==> src/rtl/direct_mapped_cache.sv <==
// Eight-line direct-mapped, write-through cache sitting between the CPU datapath and Main_Memory.
// Read hits are served locally; read misses fill the indexed line, writes always go through to memory.
module direct_mapped_cache #(
    parameter int LINES = 8,
    parameter int AW    = 13,
    parameter int DW    = 13
) (
    input  logic          clk,
    input  logic          reset,
    input  logic [AW-1:0] cpu_address,
    input  logic [DW-1:0] cpu_dataIn,
    input  logic          cpu_read,
    input  logic          cpu_write,
    input  logic          cpu_instruction,
    output logic [DW-1:0] cpu_dataOut,
    output logic          cpu_done,
    output logic [AW-1:0] mem_address,
    output logic [DW-1:0] mem_dataIn,
    input  logic [DW-1:0] mem_dataOut,
    output logic          mem_write,
    output logic          mem_read,
    output logic          mem_instruction,
    input  logic          mem_done,
    output logic [7:0]    hit_count,
    output logic [7:0]    miss_count
);

    localparam int IW = $clog2(LINES);
    localparam int TW = AW - IW;

    localparam logic [1:0] S_IDLE    = 2'd0;
    localparam logic [1:0] S_MISS_RD = 2'd1;
    localparam logic [1:0] S_WR      = 2'd2;
    localparam logic [1:0] S_RESP    = 2'd3;

    logic [1:0]    state_q, state_d;
    logic [DW-1:0] cpu_dataOut_q, cpu_dataOut_d;
    logic          cpu_done_q, cpu_done_d;
    logic [AW-1:0] mem_address_q, mem_address_d;
    logic [DW-1:0] mem_dataIn_q, mem_dataIn_d;
    logic          mem_instruction_q, mem_instruction_d;
    logic          mem_read_q, mem_read_d;
    logic          mem_write_q, mem_write_d;
    logic [7:0]    hit_q, hit_d;
    logic [7:0]    miss_q, miss_d;

    logic [LINES-1:0] valid_q;
    logic [TW-1:0]    tag_q  [LINES];
    logic [DW-1:0]    data_q [LINES];

    logic [IW-1:0] req_idx;
    logic [TW-1:0] req_tag;
    logic          req_hit;
    logic [IW-1:0] lat_idx;
    logic [TW-1:0] lat_tag;
    logic          lat_hit;
    logic          fill_en;
    logic          upd_en;
    logic [LINES-1:0] fill_line;
    logic [LINES-1:0] upd_line;

    assign req_idx = cpu_address[IW-1:0];
    assign req_tag = cpu_address[AW-1:IW];
    assign req_hit = valid_q[req_idx] && (tag_q[req_idx] == req_tag);

    // The write-hit test uses the latched address: the line cannot change while WR is outstanding.
    assign lat_idx = mem_address_q[IW-1:0];
    assign lat_tag = mem_address_q[AW-1:IW];
    assign lat_hit = valid_q[lat_idx] && (tag_q[lat_idx] == lat_tag);

    assign fill_en = (state_q == S_MISS_RD) && mem_done;
    assign upd_en  = (state_q == S_WR) && mem_done && lat_hit;

    genvar gi;
    generate
        for (gi = 0; gi < LINES; gi++) begin : g_line_en
            assign fill_line[gi] = fill_en && (lat_idx == IW'(gi));
            assign upd_line[gi]  = upd_en  && (lat_idx == IW'(gi));
        end
    endgenerate

    always_ff @(posedge clk or negedge reset) begin
        if (!reset) begin
            valid_q <= '0;
            for (int i = 0; i < LINES; i++) begin
                tag_q[i]  <= '0;
                data_q[i] <= '0;
            end
        end else begin
            for (int i = 0; i < LINES; i++) begin
                if (fill_line[i]) begin
                    valid_q[i] <= 1'b1;
                    tag_q[i]   <= lat_tag;
                    data_q[i]  <= mem_dataOut;
                end else if (upd_line[i]) begin
                    data_q[i]  <= mem_dataIn_q;
                end
            end
        end
    end

    always_comb begin
        state_d           = state_q;
        cpu_dataOut_d     = cpu_dataOut_q;
        cpu_done_d        = 1'b0;
        mem_address_d     = mem_address_q;
        mem_dataIn_d      = mem_dataIn_q;
        mem_instruction_d = mem_instruction_q;
        mem_read_d        = mem_read_q;
        mem_write_d       = mem_write_q;
        hit_d             = hit_q;
        miss_d            = miss_q;
        case (state_q)
            S_IDLE: begin
                if (cpu_write || cpu_read) begin
                    mem_address_d     = cpu_address;
                    mem_dataIn_d      = cpu_dataIn;
                    mem_instruction_d = cpu_instruction;
                    if (cpu_write) begin
                        state_d     = S_WR;
                        mem_write_d = 1'b1;
                    end else if (req_hit) begin
                        state_d       = S_RESP;
                        cpu_done_d    = 1'b1;
                        cpu_dataOut_d = data_q[req_idx];
                        if (hit_q != 8'hFF) hit_d = hit_q + 8'd1;
                    end else begin
                        state_d    = S_MISS_RD;
                        mem_read_d = 1'b1;
                        if (miss_q != 8'hFF) miss_d = miss_q + 8'd1;
                    end
                end
            end
            S_MISS_RD: begin
                if (mem_done) begin
                    state_d       = S_RESP;
                    mem_read_d    = 1'b0;
                    cpu_dataOut_d = mem_dataOut;
                    cpu_done_d    = 1'b1;
                end
            end
            S_WR: begin
                if (mem_done) begin
                    state_d     = S_RESP;
                    mem_write_d = 1'b0;
                    cpu_done_d  = 1'b1;
                end
            end
            S_RESP: begin
                state_d = S_IDLE;
            end
            default: begin
                state_d = S_IDLE;
            end
        endcase
    end

    always_ff @(posedge clk or negedge reset) begin
        if (!reset) begin
            state_q           <= S_IDLE;
            cpu_dataOut_q     <= '0;
            cpu_done_q        <= 1'b0;
            mem_address_q     <= '0;
            mem_dataIn_q      <= '0;
            mem_instruction_q <= 1'b0;
            mem_read_q        <= 1'b0;
            mem_write_q       <= 1'b0;
            hit_q             <= '0;
            miss_q            <= '0;
        end else begin
            state_q           <= state_d;
            cpu_dataOut_q     <= cpu_dataOut_d;
            cpu_done_q        <= cpu_done_d;
            mem_address_q     <= mem_address_d;
            mem_dataIn_q      <= mem_dataIn_d;
            mem_instruction_q <= mem_instruction_d;
            mem_read_q        <= mem_read_d;
            mem_write_q       <= mem_write_d;
            hit_q             <= hit_d;
            miss_q            <= miss_d;
        end
    end

    assign cpu_dataOut     = cpu_dataOut_q;
    assign cpu_done        = cpu_done_q;
    assign mem_address     = mem_address_q;
    assign mem_dataIn      = mem_dataIn_q;
    assign mem_instruction = mem_instruction_q;
    assign mem_read        = mem_read_q;
    assign mem_write       = mem_write_q;
    assign hit_count       = hit_q;
    assign miss_count      = miss_q;

endmodule

==> config.mk <==
export PLATFORM = ihp-sg13g2
export DESIGN_NAME = direct_mapped_cache
export DESIGN_NICKNAME = d
export VERILOG_FILES = /design/src/rtl/direct_mapped_cache.sv
export SDC_FILE = /design/constraint.sdc
export NUM_CORES = 1
export LEC_CHECK = 0
export BUFFER_PORTS_ARGS = -buffer_cell sg13g2_buf_2
export CORE_ASPECT_RATIO = 0.6
export CORE_UTILIZATION = 39
export DETAILED_ROUTE_END_ITERATION = 16
export HOLD_SLACK_MARGIN = 0.06
export SETUP_SLACK_MARGIN = 0.05
export SYNTH_ARGS = -nofsm -noshare
export SYNTH_HDL_FRONTEND = slang
export SYNTH_SLANG_ARGS = --single-unit
==> constraint.sdc <==
create_clock -name clk -period 3.1 [get_ports clk]
set_input_delay 0.155 -clock clk [delete_from_list [all_inputs] [get_ports clk]]
set_output_delay 0.155 -clock clk [all_outputs]
set_load 0.01 [all_outputs]
==> ihp-sg13g2_excerpts/config.mk <==
# Excerpt of ihp-sg13g2/config.mk
# A value set with ?= is a default, which the design's own settings replace.
export DONT_USE_CELLS += \
sg13g2_lgcp_1 \
sg13g2_sighold \
sg13g2_slgcp_1 \
sg13g2_dfrbp_2
export CORE_MARGIN ?= 17.5
export PLACE_DENSITY ?= 0.65
export MIN_ROUTING_LAYER    ?= Metal2
export MAX_ROUTING_LAYER    ?= Metal5
==> ihp-sg13g2_excerpts/tech.lef <==
# Excerpt of ihp-sg13g2/lef/sg13g2_tech.lef
LAYER Metal2
  TYPE ROUTING ;
  DIRECTION VERTICAL ;
  PITCH 0.48 ;
  WIDTH 0.20 ;
END Metal2
LAYER Metal3
  TYPE ROUTING ;
  DIRECTION HORIZONTAL ;
  PITCH 0.42 ;
  WIDTH 0.20 ;
END Metal3
LAYER Metal4
  TYPE ROUTING ;
  DIRECTION VERTICAL ;
  PITCH 0.48 ;
  WIDTH 0.20 ;
END Metal4
LAYER Metal5
  TYPE ROUTING ;
  DIRECTION HORIZONTAL ;
  PITCH 0.42 ;
  WIDTH 0.20 ;
END Metal5
# Excerpt of ihp-sg13g2/lef/sg13g2_stdcell.lef
SITE CoreSite
  CLASS CORE ;
  SIZE 0.48 BY 3.78 ;
END CoreSite
==> ihp-sg13g2_excerpts/setRC.tcl <==
# Excerpt of ihp-sg13g2/setRC.tcl
# Resistance in kohm and capacitance in pF, per um of wire. Final timing uses extracted values instead.
set_layer_rc -layer Metal2 -resistance 2.53519E-03 -capacitance 1.69121E-04
set_layer_rc -layer Metal3 -resistance 1.54329E-03 -capacitance 1.82832E-04
set_layer_rc -layer Metal4 -resistance 6.31424E-04 -capacitance 1.66454E-04
set_layer_rc -layer Metal5 -resistance 6.84051E-04 -capacitance 8.57431E-05
set_wire_rc -signal -resistance 2.07259E-03 -capacitance 1.73072E-04
set_wire_rc -clock -resistance 2.48603E-03 -capacitance 1.44812E-04
==> ihp-sg13g2_excerpts/cells.lib <==
/* Excerpt of the cell library that the flow read, with its values unchanged. It holds, for a
   selection of cell families, the type with the most instances after synthesis (run 1). It also
   covers part of the worst setup path after layout (run 1). Some of that path's arcs have their
   delay table, in full. Everything else is left out. */
/* ihp-sg13g2/lib/sg13g2_stdcell_typ_1p20V_25C.lib */
library (sg13g2_stdcell_typ_1p20V_25C) {
  delay_model : table_lookup;
  capacitive_load_unit (1,pf);
  leakage_power_unit : "1pW";
  time_unit : "1ns";
  voltage_unit : "1V";
  input_threshold_pct_fall : 50;
  input_threshold_pct_rise : 50;
  nom_temperature : 25;
  nom_voltage : 1.2;
  output_threshold_pct_fall : 50;
  output_threshold_pct_rise : 50;
  slew_lower_threshold_pct_fall : 20;
  slew_lower_threshold_pct_rise : 20;
  slew_upper_threshold_pct_fall : 80;
  slew_upper_threshold_pct_rise : 80;
  operating_conditions (sg13g2_stdcell_typ_1p20V_25C) {
    process : 1;
    temperature : 25;
    voltage : 1.2;
  }
  lu_table_template (TIMING_DELAY_7x7ds1) {
    variable_1 : input_net_transition;
    variable_2 : total_output_net_capacitance;
  }
  cell (sg13g2_dfrbpq_1) {
    area : 48.9888;
    cell_leakage_power : 510.516;
    pin (Q) {
      direction : "output";
      function : "IQ";
      timing () {
        related_pin : "CLK";
        timing_sense : non_unate;
        timing_type : rising_edge;
        cell_rise (TIMING_DELAY_7x7ds1) {
          index_1 ("0.0186, 0.0966, 0.174, 0.3294, 0.6408, 1.263, 2.5074");
          index_2 ("0.001, 0.0234, 0.039, 0.0648, 0.108, 0.18, 0.3");
          values ( \
            "0.156312, 0.221556, 0.264872, 0.336742, 0.456284, 0.655461, 0.98727", \
            "0.193883, 0.259702, 0.303134, 0.374646, 0.494267, 0.693571, 1.02603", \
            "0.219552, 0.28525, 0.328671, 0.400172, 0.519756, 0.718981, 1.05283", \
            "0.258003, 0.323679, 0.367198, 0.438686, 0.558207, 0.75734, 1.0894", \
            "0.313349, 0.378983, 0.422406, 0.494019, 0.613563, 0.812697, 1.14462", \
            "0.389671, 0.455303, 0.498808, 0.570266, 0.689911, 0.889149, 1.22102", \
            "0.492522, 0.55849, 0.601935, 0.673454, 0.793027, 0.992345, 1.32417" \
          );
        }
      }
    }
    pin (CLK) {
      direction : "input";
      capacitance : 0.00276968;
    }
    pin (D) {
      direction : "input";
      capacitance : 0.00141962;
    }
    pin (RESET_B) {
      direction : "input";
      capacitance : 0.00508666;
    }
    ff (IQ,IQN) {
      clear : "RESET_B'";
      clocked_on : "CLK";
      next_state : "D";
    }
  }
  cell (sg13g2_mux2_1) {
    area : 18.144;
    cell_leakage_power : 246.339;
    pin (X) {
      direction : "output";
      function : "(!S*A0)+(S*A1)";
    }
    pin (A0) {
      direction : "input";
      capacitance : 0.00278055;
    }
    pin (A1) {
      direction : "input";
      capacitance : 0.00288461;
    }
    pin (S) {
      direction : "input";
      capacitance : 0.00505031;
    }
  }
  cell (sg13g2_nand2_1) {
    area : 7.2576;
    cell_leakage_power : 81.2456;
    pin (Y) {
      direction : "output";
      function : "!(A*B)";
    }
    pin (A) {
      direction : "input";
      capacitance : 0.00288593;
    }
    pin (B) {
      direction : "input";
      capacitance : 0.00297812;
    }
  }
  cell (sg13g2_nor4_2) {
    area : 21.7728;
    pin (Y) {
      direction : "output";
      function : "!(A+B+C+D)";
      timing () {
        related_pin : "B";
        timing_sense : negative_unate;
        timing_type : combinational;
        cell_rise (TIMING_DELAY_7x7ds1) {
          index_1 ("0.0186, 0.0966, 0.174, 0.3294, 0.6408, 1.263, 2.5074");
          index_2 ("0.001, 0.0468, 0.078, 0.1296, 0.216, 0.36, 0.6");
          values ( \
            "0.106402, 0.381209, 0.565723, 0.870422, 1.38039, 2.23012, 3.64633", \
            "0.131772, 0.407908, 0.592791, 0.898184, 1.40872, 2.25888, 3.6756", \
            "0.148284, 0.429142, 0.614416, 0.91995, 1.43094, 2.28123, 3.69725", \
            "0.171035, 0.469407, 0.655678, 0.961455, 1.47611, 2.32276, 3.73989", \
            "0.198486, 0.541047, 0.735455, 1.04524, 1.55715, 2.40812, 3.82583", \
            "0.229612, 0.652975, 0.869757, 1.19948, 1.724, 2.5772, 3.99471", \
            "0.283305, 0.82364, 1.08197, 1.45514, 2.02385, 2.90841, 4.33699" \
          );
        }
      }
    }
    pin (A) {
      direction : "input";
      capacitance : 0.00575888;
    }
    pin (B) {
      direction : "input";
      capacitance : 0.00571716;
    }
    pin (C) {
      direction : "input";
      capacitance : 0.00567206;
    }
    pin (D) {
      direction : "input";
      capacitance : 0.00553397;
    }
  }
  cell (sg13g2_o21ai_1) {
    area : 9.072;
    cell_leakage_power : 126.64;
    pin (Y) {
      direction : "output";
      function : "!((A1+A2)*B1)";
    }
    pin (A1) {
      direction : "input";
      capacitance : 0.00337155;
    }
    pin (A2) {
      direction : "input";
      capacitance : 0.0033406;
    }
    pin (B1) {
      direction : "input";
      capacitance : 0.00320963;
    }
  }
}
Word level (Yosys, flattened, before mapping)
Cells that the tools add are included.
{"block": "word_totals", "register_bits": 253, "inputBits": 45, "output_inout_bits": 59, "word_cells": 160}
{"block": "classes", "add_sub_neg": 2, "order_cmp": 4, "n_eq_ne": 22, "mux": 52, "bitwise": 4, "n_reduce_logical": 42}
{"operator": "$mux 13", "n": 22}
{"operator": "$bmux 10 s3", "n": 2}
{"operator": "$mux 10", "n": 4}
{"operator": "$bmux 13 s3", "n": 1}
{"operator": "$pmux 13 s2", "n": 1}
{"operator": "$logic_and 1x1->1", "n": 21}
{"operator": "$eq 10x10->1", "n": 2}
{"operator": "$reduce_and 5->1", "n": 4}
{"operator": "$reduce_bool 2->1", "n": 10}
{"operator": "$add 8x1->8 const B", "n": 2}
{"operator": "$ne 8x8->1 const B", "n": 2}
{"operator": "$ne 2x2->1 const B", "n": 7}
{"operator": "$eq 3x3->1 const B", "n": 4}
{"operator": "$mux 1", "n": 12}
{"operator": "$ge 4x4->1 const B", "n": 2}
{"operator": "$lt 3x4->1 const B", "n": 2}
{"operator": "$mux 2", "n": 4}
{"operator": "$not 3->4", "n": 2}
{"operator": "$bmux 1 s3", "n": 2}
{"operator": "$eq 3x2->1 const B", "n": 2}
{"operator": "$pmux 1 s2", "n": 3}
{"operator": "$pmux 2 s3", "n": 1}
{"operator": "$eq 2x2->1 const B", "n": 2}
{"operator": "$reduce_and 2->1", "n": 2}
{"operator": "other kinds (9)", "n": 10}

Depth between registers and ports, before layout
Gate-level depths: netlist (run 1).
{"block": "logic_depth", "word_depth": 10, "depth_mapped": 14, "ltp_nobuf": 8}

Worst setup path after synthesis (run 1)
OpenSTA, ideal clock, no wires.
{"block": "synth_timing", "path_kind": "reg2reg", "start": "register mem_address_q[0] (netlist: mem_address[0])", "end": "register data_q[26] (netlist bit)", "setup_time_ns": 0.130, "arrival_ns": 1.700, "t_required_ns": 2.970, "path_slack_ns": 1.270, "path_stages_with_launch": 13, "n_path_buf": 4, "period_less_slack_ns": 1.830, "path_cell_list": "dfrbpq_1 buf_16 buf_16 mux2_2 nor2b_1 nor4_2 and4_1 nand4_1 buf_4 nor4_2 buf_8 mux2_1 o21ai_1"}
{"block": "synth_between", "elab_chain_len": 9, "word_cells_on_any_way": 14, "cone_classes": "2 x eq/ne; 6 x mux; 1 x bitwise; 5 x reduce/logical"}
{"element": "start, declared", "line": "39", "source": "logic [AW-1:0] mem_address_q, mem_address_d;"}
{"element": "start signal, assigned", "line": "174", "source": "mem_address_q <= mem_address_d;"}
{"element": "$not 3->4 (not written as such)", "line": "69", "source": "assign lat_hit = valid_q[lat_idx] && (tag_q[lat_idx] == lat_tag);"}
{"element": "$bmux 10 s3", "line": "69"}
{"element": "$mux 10 (not written as such) (2 in a row)", "line": "69"}
{"element": "$eq 10x10->1", "line": "69"}
{"element": "$logic_and 1x1->1", "line": "69"}
{"element": "$logic_and 1x1->1", "line": "72", "source": "assign upd_en = (state_q == S_WR) && mem_done && lat_hit;"}
{"element": "$logic_and 1x1->1", "line": "78", "source": "assign upd_line[gi] = upd_en && (lat_idx == IW'(gi));"}
{"element": "$reduce_bool 2->1 (no source line)"}
{"element": "end signal, assigned by index", "line": "94", "source": "data_q[i] <= mem_dataOut;"}
{"element": "end signal, assigned by index", "line": "96", "source": "data_q[i] <= mem_dataIn_q;"}
{"element": "end, declared", "line": "49", "source": "logic [DW-1:0] data_q [LINES];"}
Parallel ways exist; a longest one is shown, timed or not. The select of a mux whose other input is x is not followed.
A chain may end at the register's enable or synchronous reset.

Worst setup path in the final report (run 1)
{"block": "layout_timing", "start": "register mem_address_q[0] (netlist: mem_address[0])", "end": "register data_q[25] (netlist bit)"}
The elaborated chain is that of the path after synthesis.

Use of the excerpt's cells after synthesis (run 1)
{"lib_cell": "nand2_1", "n": 282, "area_um2": 2046.6}
{"lib_cell": "dfrbpq_1", "n": 253, "area_um2": 12394.2}
{"lib_cell": "mux2_1", "n": 220, "area_um2": 3991.7}
{"lib_cell": "o21ai_1", "n": 171, "area_um2": 1551.3}
{"lib_cell": "nor4_2", "n": 9, "area_um2": 196.0}
{"lib_cell": "types not in the excerpt (36)", "n": 425, "area_um2": 6228.7}
{"lib_cell": "total", "n": 1360, "area_um2": 26408.5}

Slew, load and delay along the final worst setup path (run 1)
With extracted wires. A load is pins plus wire; the timer also models wire resistance, so a delay can differ from the table's value at that load.
{"block": "layout_path_start", "path_kind": "reg2reg", "launch_clk_at_ns": 0.2635}
{"lib_cell": "dfrbpq_1", "pins": "CLK to Q", "edges": "rise to rise", "wire_delay_in_ns": 0.0000, "in_slew_ns": 0.0279, "load_cap_pF": 0.0385, "arc_delay_ns": 0.2678, "out_arrival_ns": 0.5313}
{"lib_cell": "buf_4", "pins": "A to X", "edges": "rise to rise", "wire_delay_in_ns": 0.0002, "in_slew_ns": 0.1613, "load_cap_pF": 0.0523, "arc_delay_ns": 0.1803, "out_arrival_ns": 0.7118}
{"lib_cell": "buf_1", "pins": "A to X", "edges": "rise to rise", "wire_delay_in_ns": 0.0010, "in_slew_ns": 0.0707, "load_cap_pF": 0.0413, "arc_delay_ns": 0.1877, "out_arrival_ns": 0.9005}
{"lib_cell": "nor2_1", "pins": "B to Y", "edges": "rise to fall", "wire_delay_in_ns": 0.0005, "in_slew_ns": 0.1733, "load_cap_pF": 0.0353, "arc_delay_ns": 0.1870, "out_arrival_ns": 1.0880}
{"lib_cell": "nor2b_1", "pins": "B_N to Y", "edges": "fall to fall", "wire_delay_in_ns": 0.0003, "in_slew_ns": 0.1408, "load_cap_pF": 0.0070, "arc_delay_ns": 0.1190, "out_arrival_ns": 1.2073}
{"lib_cell": "nor4_2", "pins": "B to Y", "edges": "fall to rise", "wire_delay_in_ns": 0.0001, "in_slew_ns": 0.0374, "load_cap_pF": 0.0062, "arc_delay_ns": 0.1436, "out_arrival_ns": 1.3510}
{"lib_cell": "xnor2_1", "pins": "B to Y", "edges": "rise to rise", "wire_delay_in_ns": 0.0001, "in_slew_ns": 0.1145, "load_cap_pF": 0.0110, "arc_delay_ns": 0.1441, "out_arrival_ns": 1.4952}
{"lib_cell": "nand4_1", "pins": "A to Y", "edges": "rise to fall", "wire_delay_in_ns": 0.0001, "in_slew_ns": 0.1264, "load_cap_pF": 0.0296, "arc_delay_ns": 0.3308, "out_arrival_ns": 1.8261}
{"lib_cell": "nor4_2", "pins": "A to Y", "edges": "fall to rise", "wire_delay_in_ns": 0.0004, "in_slew_ns": 0.3463, "load_cap_pF": 0.0340, "arc_delay_ns": 0.3874, "out_arrival_ns": 2.2139}
{"lib_cell": "buf_1", "pins": "A to X", "edges": "rise to rise", "wire_delay_in_ns": 0.0006, "in_slew_ns": 0.3487, "load_cap_pF": 0.0458, "arc_delay_ns": 0.2672, "out_arrival_ns": 2.4817}
{"lib_cell": "mux2_1", "pins": "S to X", "edges": "rise to fall", "wire_delay_in_ns": 0.0011, "in_slew_ns": 0.1922, "load_cap_pF": 0.0041, "arc_delay_ns": 0.2060, "out_arrival_ns": 2.6888}
{"lib_cell": "o21ai_1", "pins": "B1 to Y", "edges": "fall to rise", "wire_delay_in_ns": 0.0000, "in_slew_ns": 0.0385, "load_cap_pF": 0.0043, "arc_delay_ns": 0.0444, "out_arrival_ns": 2.7332}
{"block": "layout_path_end", "arrival_ns": 2.7333, "t_required_ns": 3.2262, "path_slack_ns": 0.4929}

==> results.toml, run 1 <==
[pwr]
power.leakage_nw = 2507
p_per_area_nw_per_um2 = 486.9
ir_drop_uv = 13430

[worst_setup_path]
worstPathCellList = "buf_4 > buf_1 > nor2_1 > nor2b_1 > nor4_2 > xnor2_1 > nand4_1 > nor4_2 > buf_1 > mux2_1 > o21ai_1"
slowest_stage = "nor4_2"
crit_path_end_kind = "flip-flop"
path_class = "flip-flop to flip-flop"
timing.rr.end = "data_q[25]"
cpPeakStageDelay_ns = 0.39
critPathRequiredTime_ns = 3.23
r2r_start = "mem_address[0]"
r2r_cells = 11
cp_data_arrival_time_ns = 2.73
critPathMaxFanout = 8
critPathBufInv = 3
reg2reg_slack_ns = 0.49
critPathTopFamily = "simple AND/OR/NAND/NOR gates"
worst_setup_path_start_kind = "flip-flop"

[clock_tree]
cts-root-buf = "buf_16"
cts-buffers-inserted = 41
path_clk_slew_ns = 0.03
cts_num_sinks = 253
tritoncts = "done"
ctsHtreeMaxLevel = 3
clk_latency_ns = 0.26
clock_path_buffers = 3
post-cts-setup-buffer-count = 0

[synthesis]
synth.avg_cell_area_um2 = 19.42
synth_top_cells_by_count = "nand2_1, dfrbpq_1, mux2_1, o21ai_1, mux4_1"
synth_ff_type = "dfrbpq_1"
ys_warn_count = 1
synth_most_common_cell = "nand2_1"
syn_inst = 1360
synth_nets = 1405
seq_area_frac_synth_pct = 46.93
synth_area_leaders = "dfrbpq_1, mux2_1, nand2_1"
yosys.area.top_type_share_pct = 46.93
synth_cell_type_count = 41
netlist_area_um2 = 26410
yosysTopAreaCell = "dfrbpq_1"
synth-seq-cells = 253

[route]
dr_wl_metal4_mm = 1.068
drt_first_pass_iters = 4
vias = 10519
drc = 0
viasPerCell = 6.649
wl_per_cell_um = 36.34
postRouteAntennaNets = 0
wirelength_metal2_mm = 25.23
wl_metal3_mm = 31.20
totalWireLength_mm = 57.50
drt_iter0_drc = 480

[timing]
drv_fanout = 0
tns_ns = 0
final_hold_viol_count = 0
max_freq_mhz = 383.6
worst_pin_slew_ns = 0.7114
skew_ns = 0.007238
fin_crit_ns = 2.607
hold_slack_ns = 0.09658
final_max_slew_viol_count = 0
finalSetupViolCount = 0
rsz0062_at_grt = "no"
relSlewSlack_pct = 71.63
period_share_pct = 84.10

[die]
die_x_um = 370.9
start_util_pct = 40.04
pin_count = 104
rows = 52
tap_cells = 0
coreArea_um2 = 65950
die_y_um = 236.6
dieArea_um2 = 87750

[worst_hold_path]
holdCritStartpoint = "cpu_address[7]"
min_to = "mem_address[7]"
whs_path_depth = 3
hold_path_class = "input pin to flip-flop"

[global_routing]
grt_pass1_wl_mm = 85.74
track_usage_pct = 8.484
grt-ovfl-total = 0
antenna_found_initial = 0
grt_max_degree = 9
grt_pass1_vias = 11425

[flow_run]
max-cap-violations = 0

[layout]
finalCoreUtilization_pct = 44.14
nNetsFinal = 1628
diodes = 0
syn_to_final_growth_pct = 10.24
drive_gt1_share_pct = 11.44

[place]
gp_congestion = 0.5045
dpl.hpwl_mm = 45.22
numPortBuffers = 103

[outcome]
status = "completed"
-- per-stage QoR --
step                      power [mW]  instance area, µm²  setup WS [ns]  std cells
after floorplan                10.10               26410          1.270       1360
after global placement         11.07               26970         0.6099       1524
after detailed placement       11.18               26970         0.5589       1524
after CTS                      14.16               29110         0.5316       1582
after global routing           14.82               29110         0.3443       1582
final                          14.17               29110         0.4929       1582
-- final cells by class --
type                       instances  area (µm²)
fill                            3790       36840
timing repair buffer             317        2653
multi-input combinational        943       12010
inverter                          27       172.4
clock buffer                      42        1883
sequential                       253       12390
-- worst max path at each step --
stage	end	from	depth (start not counted)	slack (ns)
after detailed placement	data_q[25]	mem_address[0]	11	0.56
final	data_q[25]	mem_address[0]	11	0.49
after floorplan	data_q[26]	mem_address[0]	12	1.27
after global placement	data_q[23]	mem_address[0]	11	0.61
after global routing	data_q[25]	mem_address[0]	11	0.34
after CTS	data_q[25]	mem_address[0]	11	0.53
-- report_power, final --
group | switching (mW) | internal [mW] | total, mW
combinational | 2.04 | 2.00 | 4.04
sequential | 0.785 | 6.39 | 7.18
clock | 1.01 | 1.95 | 2.96
total | 3.83 | 10.3 | 14.2
-- worst register-to-register path, stage delays in order (launching register included) --
cell      delay (ns)
dfrbpq_1        0.27
buf_4           0.18
buf_1           0.19
nor2_1          0.19
nor2b_1         0.12
nor4_2          0.14
xnor2_1         0.14
nand4_1         0.33
nor4_2          0.39
buf_1           0.27
mux2_1          0.21
o21ai_1         0.04
-- sequential cells by signal, indices dropped and copies added (netlist names) --
name             cells
cpu_dataOut         13
cpu_done             1
data_q             104
hit_count            8
mem_address         13
mem_dataIn          13
mem_instruction      1
mem_read             1
mem_write            1
miss_count           8
state_q              2
tag_q               80
valid_q              8
-- kinds of logic after synthesis --
group,share of synthesized area (%)
and+or+nand+nor,14.42
muxes,23.14
DFF,46.93
AOI/OAI and AO/OA,6.540
buffers and inverters,7.592
xor gates and xnor gates,1.374
-- cell usage in the layout (no fill, tap or decap), types with 22 or more instances in the layout --
cell type	count
nand2_1	282
dfrbpq_1	253
xnor2_1	22
buf_16	41
buf_1	190
nor2_1	30
mux4_1	53
mux2_1	220
nand3_1	29
buf_2	110
o21ai_1	171
nand2b_1	34
-- routing by layer --
metal   part of all wire [%]  track usage, %
Metal5                     0               0
Metal2                    44           17.02
Metal4                   1.9               0
Metal3                    54           16.79
-- timing repair --
| item | in CTS | in global routing |
|---|---|---|
| hold buffers | 16 | 0 |
| gates resized for setup | 0 | 0 |
| endpoints found under the hold margin | 16 | 0 |
No activity file was read; power rests on OpenSTA's default activity.
==> inputs of run 2 (changes only) <==
ABC_AREA = 1   (was unset)
clock period = 2.3 ns   (was 3.1 ns; I/O delays follow)
==> run 2 against run 1 <==
Critical path depth up 6; die area up 6.4%; clock skew up 0.0039 ns; sequential share of layout area down 3.0 points; largest power group unchanged; largest cell class is now multi-input gates; synthesized cell count up 48%; sequential power up 21%; total power up 26%; worst hold slack better by 0.0087 ns; final area up 7.7%; via count up 39%.
==> results.toml, run 2 <==
[global_routing]
grt_pass1_wl_mm = 106.3
grt-ovfl-total = 0
grt_pass1_vias = 14704
track_usage_pct = 9.757
grt_max_degree = 9
antenna_found_initial = 0

[clock_tree]
ctsHtreeMaxLevel = 3
cts-root-buf = "buf_16"
clock_path_buffers = 3
clk_latency_ns = 0.27
cts-buffers-inserted = 41
tritoncts = "done"
path_clk_slew_ns = 0.03
cts_num_sinks = 253

[route]
drc = 0
totalWireLength_mm = 70.73
wl_per_cell_um = 30.70
vias = 14595
drt_first_pass_iters = 5
viasPerCell = 6.335
drt_iter0_drc = 851
postRouteAntennaNets = 0

[synthesis]
synth_nets = 2064
yosys.area_share.simple_pct = 31.39
synth_most_common_cell = "nand2_1"
synth_xor_area_share_pct = 0.8199
synth_ff_type = "dfrbpq_1"
syn_inst = 2019
synth_compound_area_share_pct = 10.58
synth_cell_type_count = 32
netlist_area_um2 = 28330
synth_area_leaders = "dfrbpq_1, nand2_1, o21ai_1"
synthMuxAreaShare_pct = 2.242
yosysTopAreaCell = "dfrbpq_1"
synth-seq-cells = 253
yosys.area.top_type_share_pct = 43.75
synth_top_cells_by_count = "nand2_1, dfrbpq_1, o21ai_1, nand3_1, inv_1"
seq_area_frac_synth_pct = 43.75
synth.avg_cell_area_um2 = 14.03
synth_comb_area_leader = "simple AND/OR/NAND/NOR gates"
ys_warn_count = 1

[die]
tap_cells = 0
die_y_um = 243.8
pin_count = 104
start_util_pct = 39.94
die_x_um = 382.9
coreArea_um2 = 70940
dieArea_um2 = 93340
rows = 54

[layout]
syn_to_final_growth_pct = 10.64
final_cell_mix = "nand2_1, dfrbpq_1, o21ai_1"
layoutNonFillerInstCount = 2304
nNetsFinal = 2350
final_common_cell = "nand2_1"
regMostFlops = "data_q"
largest_reg_flops = 104
drive_gt1_share_pct = 12.54
largestRegisters = "data_q: 104 flops, tag_q: 80 flops"
diodes = 0
finalCoreUtilization_pct = 44.18

[place]
dpl.hpwl_mm = 55.64
dp_cells = 2237
gp_congestion = 0.5301
place_ws_ns = 0.05488
numPortBuffers = 103

[timing]
fin_crit_ns = 2.151
max_freq_mhz = 465.0
tns_ns = 0
worst_slack_ns = 0.1494
relSlewSlack_pct = 74.39
finalSetupViolCount = 0
period_share_pct = 93.50
worst_pin_slew_ns = 0.6420
drv_fanout = 0
rsz0062_at_grt = "no"
final_hold_viol_count = 0
skew_ns = 0.01113
final_max_slew_viol_count = 0

[pwr]
p_per_area_nw_per_um2 = 567.9
ir_drop_uv = 32510
power.leakage_nw = 2639

[worst_setup_path]
cp_data_arrival_time_ns = 2.29
path_class = "flip-flop to flip-flop"
critPathMaxFanout = 8
crit_path_end_kind = "flip-flop"
worst_setup_path_start_kind = "flip-flop"
critPathRequiredTime_ns = 2.44

[flow_run]
max-cap-violations = 0

[outcome]
status = "completed"

[worst_hold_path]
hold_path_class = "input pin to flip-flop"
run 2: critical path: stages, from the launching register on:
cell	delay [ns]
dfrbpq_1	0.25
buf_2	0.14
nor2_2	0.12
buf_4	0.17
buf_1	0.11
nand2_1	0.07
nand3_1	0.07
nand3_1	0.07
nand2_1	0.11
nand2_1	0.08
nor2_2	0.05
nand3_1	0.10
nand2_2	0.09
buf_8	0.11
buf_1	0.14
buf_1	0.16
nand3_1	0.10
nand2_1	0.08
run 2: cells by family (layout without fill, tap and decap cells):
logic type | count (synthesis) | count (layout)
AO/OA/AOI/OAI | 324 | 324
AND/OR/NAND/NOR | 1104 | 1104
multiplexers | 35 | 35
buffers and inverters | 287 | 572
flip-flops | 253 | 253
XOR/XNOR | 16 | 16
run 2: report_power, final:
part / internal (mW) / switching, mW / total [mW]
combinational: 1.89 / 3.22 / 5.11
clock: 2.63 / 1.38 / 4.01
sequential: 7.96 / 0.721 / 8.68
run 2: path summary, 6_finish.rpt:
path | startpoint | endpoint | slack, ns | depth (start not counted)
max reg2reg | mem_address[0] | data_q[26] | 0.15 | 17
min in group asynchronous | reset | data_q[12] | 0.12 | 1
max | mem_address[0] | data_q[26] | 0.15 | 17
max in group asynchronous | reset | data_q[92] | 1.34 | 5
min | cpu_address[5] | mem_address[5] | 0.11 | 3
min reg2reg | cpu_dataOut[7] | cpu_dataOut[7] | 0.28 | 2
run 2: area by class of cell:
class / instances / area, µm²
Timing Repair Buffer: 404 / 3534
Sequential cell: 253 / 12390
Clock buffer: 42 / 1883
Fill cell: 4381 / 39590
Multi-Input combinational cell: 1479 / 12760
Inverter: 126 / 767.5
run 2: per-stage QoR:
stage	total power [mW]	area (µm²)	hold WS (ns)
6_report	17.80	31340	0.1053
5_1_grt	18.59	31340	0.08894
3_5_place_dp	13.63	29030	0.2777
2_1_floorplan	12.05	28330	0.2120
3_3_place_gp	13.50	29030	0.2759
4_1_cts	17.67	31290	0.06521
run 2: routing by layer:
metal   track usage, %  up-vias  share of wire, %  routed length, µm
Metal1               -     7277                 -                  -
Metal2           20.48     6856                44              31330
Metal3           18.59      440                52              37050
Metal4         0.02311       22               3.1               2170
Metal5               0        -              0.25                180
run 2: timing repair:
| item | CTS | global route |
|---|---|---|
| setup endpoints to repair | 1 | 102 |
| setup buffers | 0 | 2 |
| hold buffers | 23 | 0 |
| pin swaps | 0 | 1 |
| gates resized for setup | 1 | 16 |
| hold endpoints to repair | 23 | 0 |
==> inputs of run 3 (changes only) <==
PLACE_DENSITY = 0.59   (was unset)
==> run 3 against run 2 <==
Worst hold slack got worse by 0.0023 ns; first-iteration DRC count fell by 10%; setup slack improved by 0.042 ns; highest routed layer unchanged; sequential share of layout area fell by 0.20 points; critical endpoint is now data_q[5].
==> results.toml, run 3 (synthesis results as in run 2) <==
[timing]
tns_ns = 0
relSlewSlack_pct = 83.36
period_share_pct = 91.68
finalSetupViolCount = 0
worst_slack_ns = 0.1914
fin_crit_ns = 2.109
final_max_slew_viol_count = 0
max_freq_mhz = 474.2
rsz0062_at_grt = "no"
worst_pin_slew_ns = 0.4172
skew_ns = 0.007922
final_hold_viol_count = 0
drv_fanout = 0

[place]
gp_congestion = 0.5086
dp_cells = 2246
place_ws_ns = 0.09059
numPortBuffers = 103
dpl.hpwl_mm = 58.42
place_area_um2 = 29220

[pwr]
ir_drop_uv = 21640
combPwrFrac_pct = 29.1
p_sw_mw = 5.398
p_per_area_nw_per_um2 = 569.5
seqPwrFrac_pct = 48.4
power.leakage_nw = 2624
p_int_mw = 12.55
p_sw_share_pct = 30.08
clkPwrFrac_pct = 22.4

[layout]
nFillCells = 4406
final_cell_mix = "nand2_1, dfrbpq_1, o21ai_1"
regMostFlops = "data_q"
layoutNonFillerInstCount = 2313
stdcell_area_um2 = 31510
diodes = 0
finalCoreUtilization_pct = 44.42
nNetsFinal = 2359
drive_gt1_share_pct = 12.80
largest_reg_flops = 104
final_common_cell = "nand2_1"
largestRegisters = "data_q: 104 flops, tag_q: 80 flops"
syn_to_final_growth_pct = 11.24

[clock_tree]
cts-buffers-inserted = 41
cts-root-buf = "buf_16"
tritoncts = "done"
path_clk_slew_ns = 0.03
clock_path_buffers = 3
cts_num_sinks = 253
ctsHtreeMaxLevel = 3
clk_latency_ns = 0.27

[route]
wirelength_metal2_mm = 31.37
viasPerCell = 6.299
drt_first_pass_iters = 5
top_layer_used = "Metal5"
wl_metal3_mm = 39.66
drt_iter0_drc = 764
drc = 0
wl_per_cell_um = 31.85
dr_wl_metal4_mm = 2.272
totalWireLength_mm = 73.68
vias = 14569
postRouteAntennaNets = 0

[global_routing]
grt_pass1_wl_mm = 109.4
antenna_found_initial = 0
grt_max_degree = 9
grt_pass1_vias = 14907
grt-ovfl-total = 0
track_usage_pct = 10.21

[die]
start_util_pct = 39.94
tap_cells = 0
rows = 54
die_y_um = 243.8
coreArea_um2 = 70940
dieArea_um2 = 93340
pin_count = 104
die_x_um = 382.9

[worst_setup_path]
worst_setup_path_start_kind = "flip-flop"
cp_data_arrival_time_ns = 2.25
crit_path_end_kind = "flip-flop"
critPathMaxFanout = 8
critPathRequiredTime_ns = 2.44
path_class = "flip-flop to flip-flop"

[worst_hold_path]
hold_path_class = "input pin to flip-flop"

[flow_run]
max-cap-violations = 0

[outcome]
status = "completed"
## run 3: cell count changes in the layout (fill, tap and decap cells not counted), sizes merged
cell and change:
buf +9
## run 3: cell type report
| class | count | area (µm²) | share of cell area (%) |
|---|---|---|---|
| Clock buffer | 42 | 1883 | 5.977 |
| Multi-Input combinational cell | 1479 | 12760 | 40.51 |
| Sequential cell | 253 | 12400 | 39.34 |
| Inverter | 126 | 767.5 | 2.436 |
| Timing Repair Buffer | 413 | 3700 | 11.74 |
## run 3: timing repair
action | in CTS | in global routing
endpoints found under the hold margin | 23 | 0
setup buffers | 0 | 2
hold buffers | 23 | 0
gates resized for setup | 0 | 9
setup endpoints to repair | 0 | 100
## run 3: path summary, 6_finish.rpt
| check | startpoint | endpoint | slack, ns | cells after the start |
|---|---|---|---|---|
| max | mem_address[0] | data_q[5] | 0.19 | 17 |
| min | cpu_address[9] | mem_address[9] | 0.10 | 3 |
| max reg2reg | mem_address[0] | data_q[5] | 0.19 | 17 |
| min reg2reg | data_q[36] | data_q[36] | 0.28 | 2 |
| max in group asynchronous | reset | tag_q[60] | 1.32 | 4 |
| min in group asynchronous | reset | data_q[6] | 0.28 | 2 |
## run 3: per-stage QoR
stage	total power, mW	hold WS, ns
5_1_grt	18.80	0.07345
6_report	17.95	0.1030
3_5_place_dp	13.82	0.2776
4_1_cts	17.87	0.06210
3_3_place_gp	13.74	0.2756
2_1_floorplan	12.05	0.2120
## run 3: worst max-delay path: stages, from the launching register on
cell      delay (ns)
dfrbpq_2        0.26
buf_1           0.14
buf_2           0.16
nand3_1         0.11
nand2_1         0.07
nor2_1          0.04
nand2_1         0.04
a21oi_1         0.11
nor2_1          0.09
nand2_1         0.08
nor2_2          0.06
nand3_1         0.14
nand2_2         0.12
buf_8           0.12
buf_1           0.10
buf_2           0.13
nand3_1         0.14
nand2_1         0.07
## run 3: metal layers
metal,track usage [%],vias to the layer above
Metal1,-,7289
Metal2,20.66,6877
Metal3,19.96,385
Metal4,0.04622,18
Metal5,0.07969,-
## run 3: power by group through the flow
| stage | clock, mW | combinational, mW | sequential, mW |
|---|---|---|---|
| after CTS | 4.04 | 5.15 | 8.68 |
| final | 4.02 | 5.23 | 8.69 |
| after global placement | 0 | 5.03 | 8.71 |
| after floorplan | 0 | 3.56 | 8.48 |
| after detailed placement | 0 | 5.10 | 8.72 |
| after global routing | 4.20 | 5.79 | 8.81 |
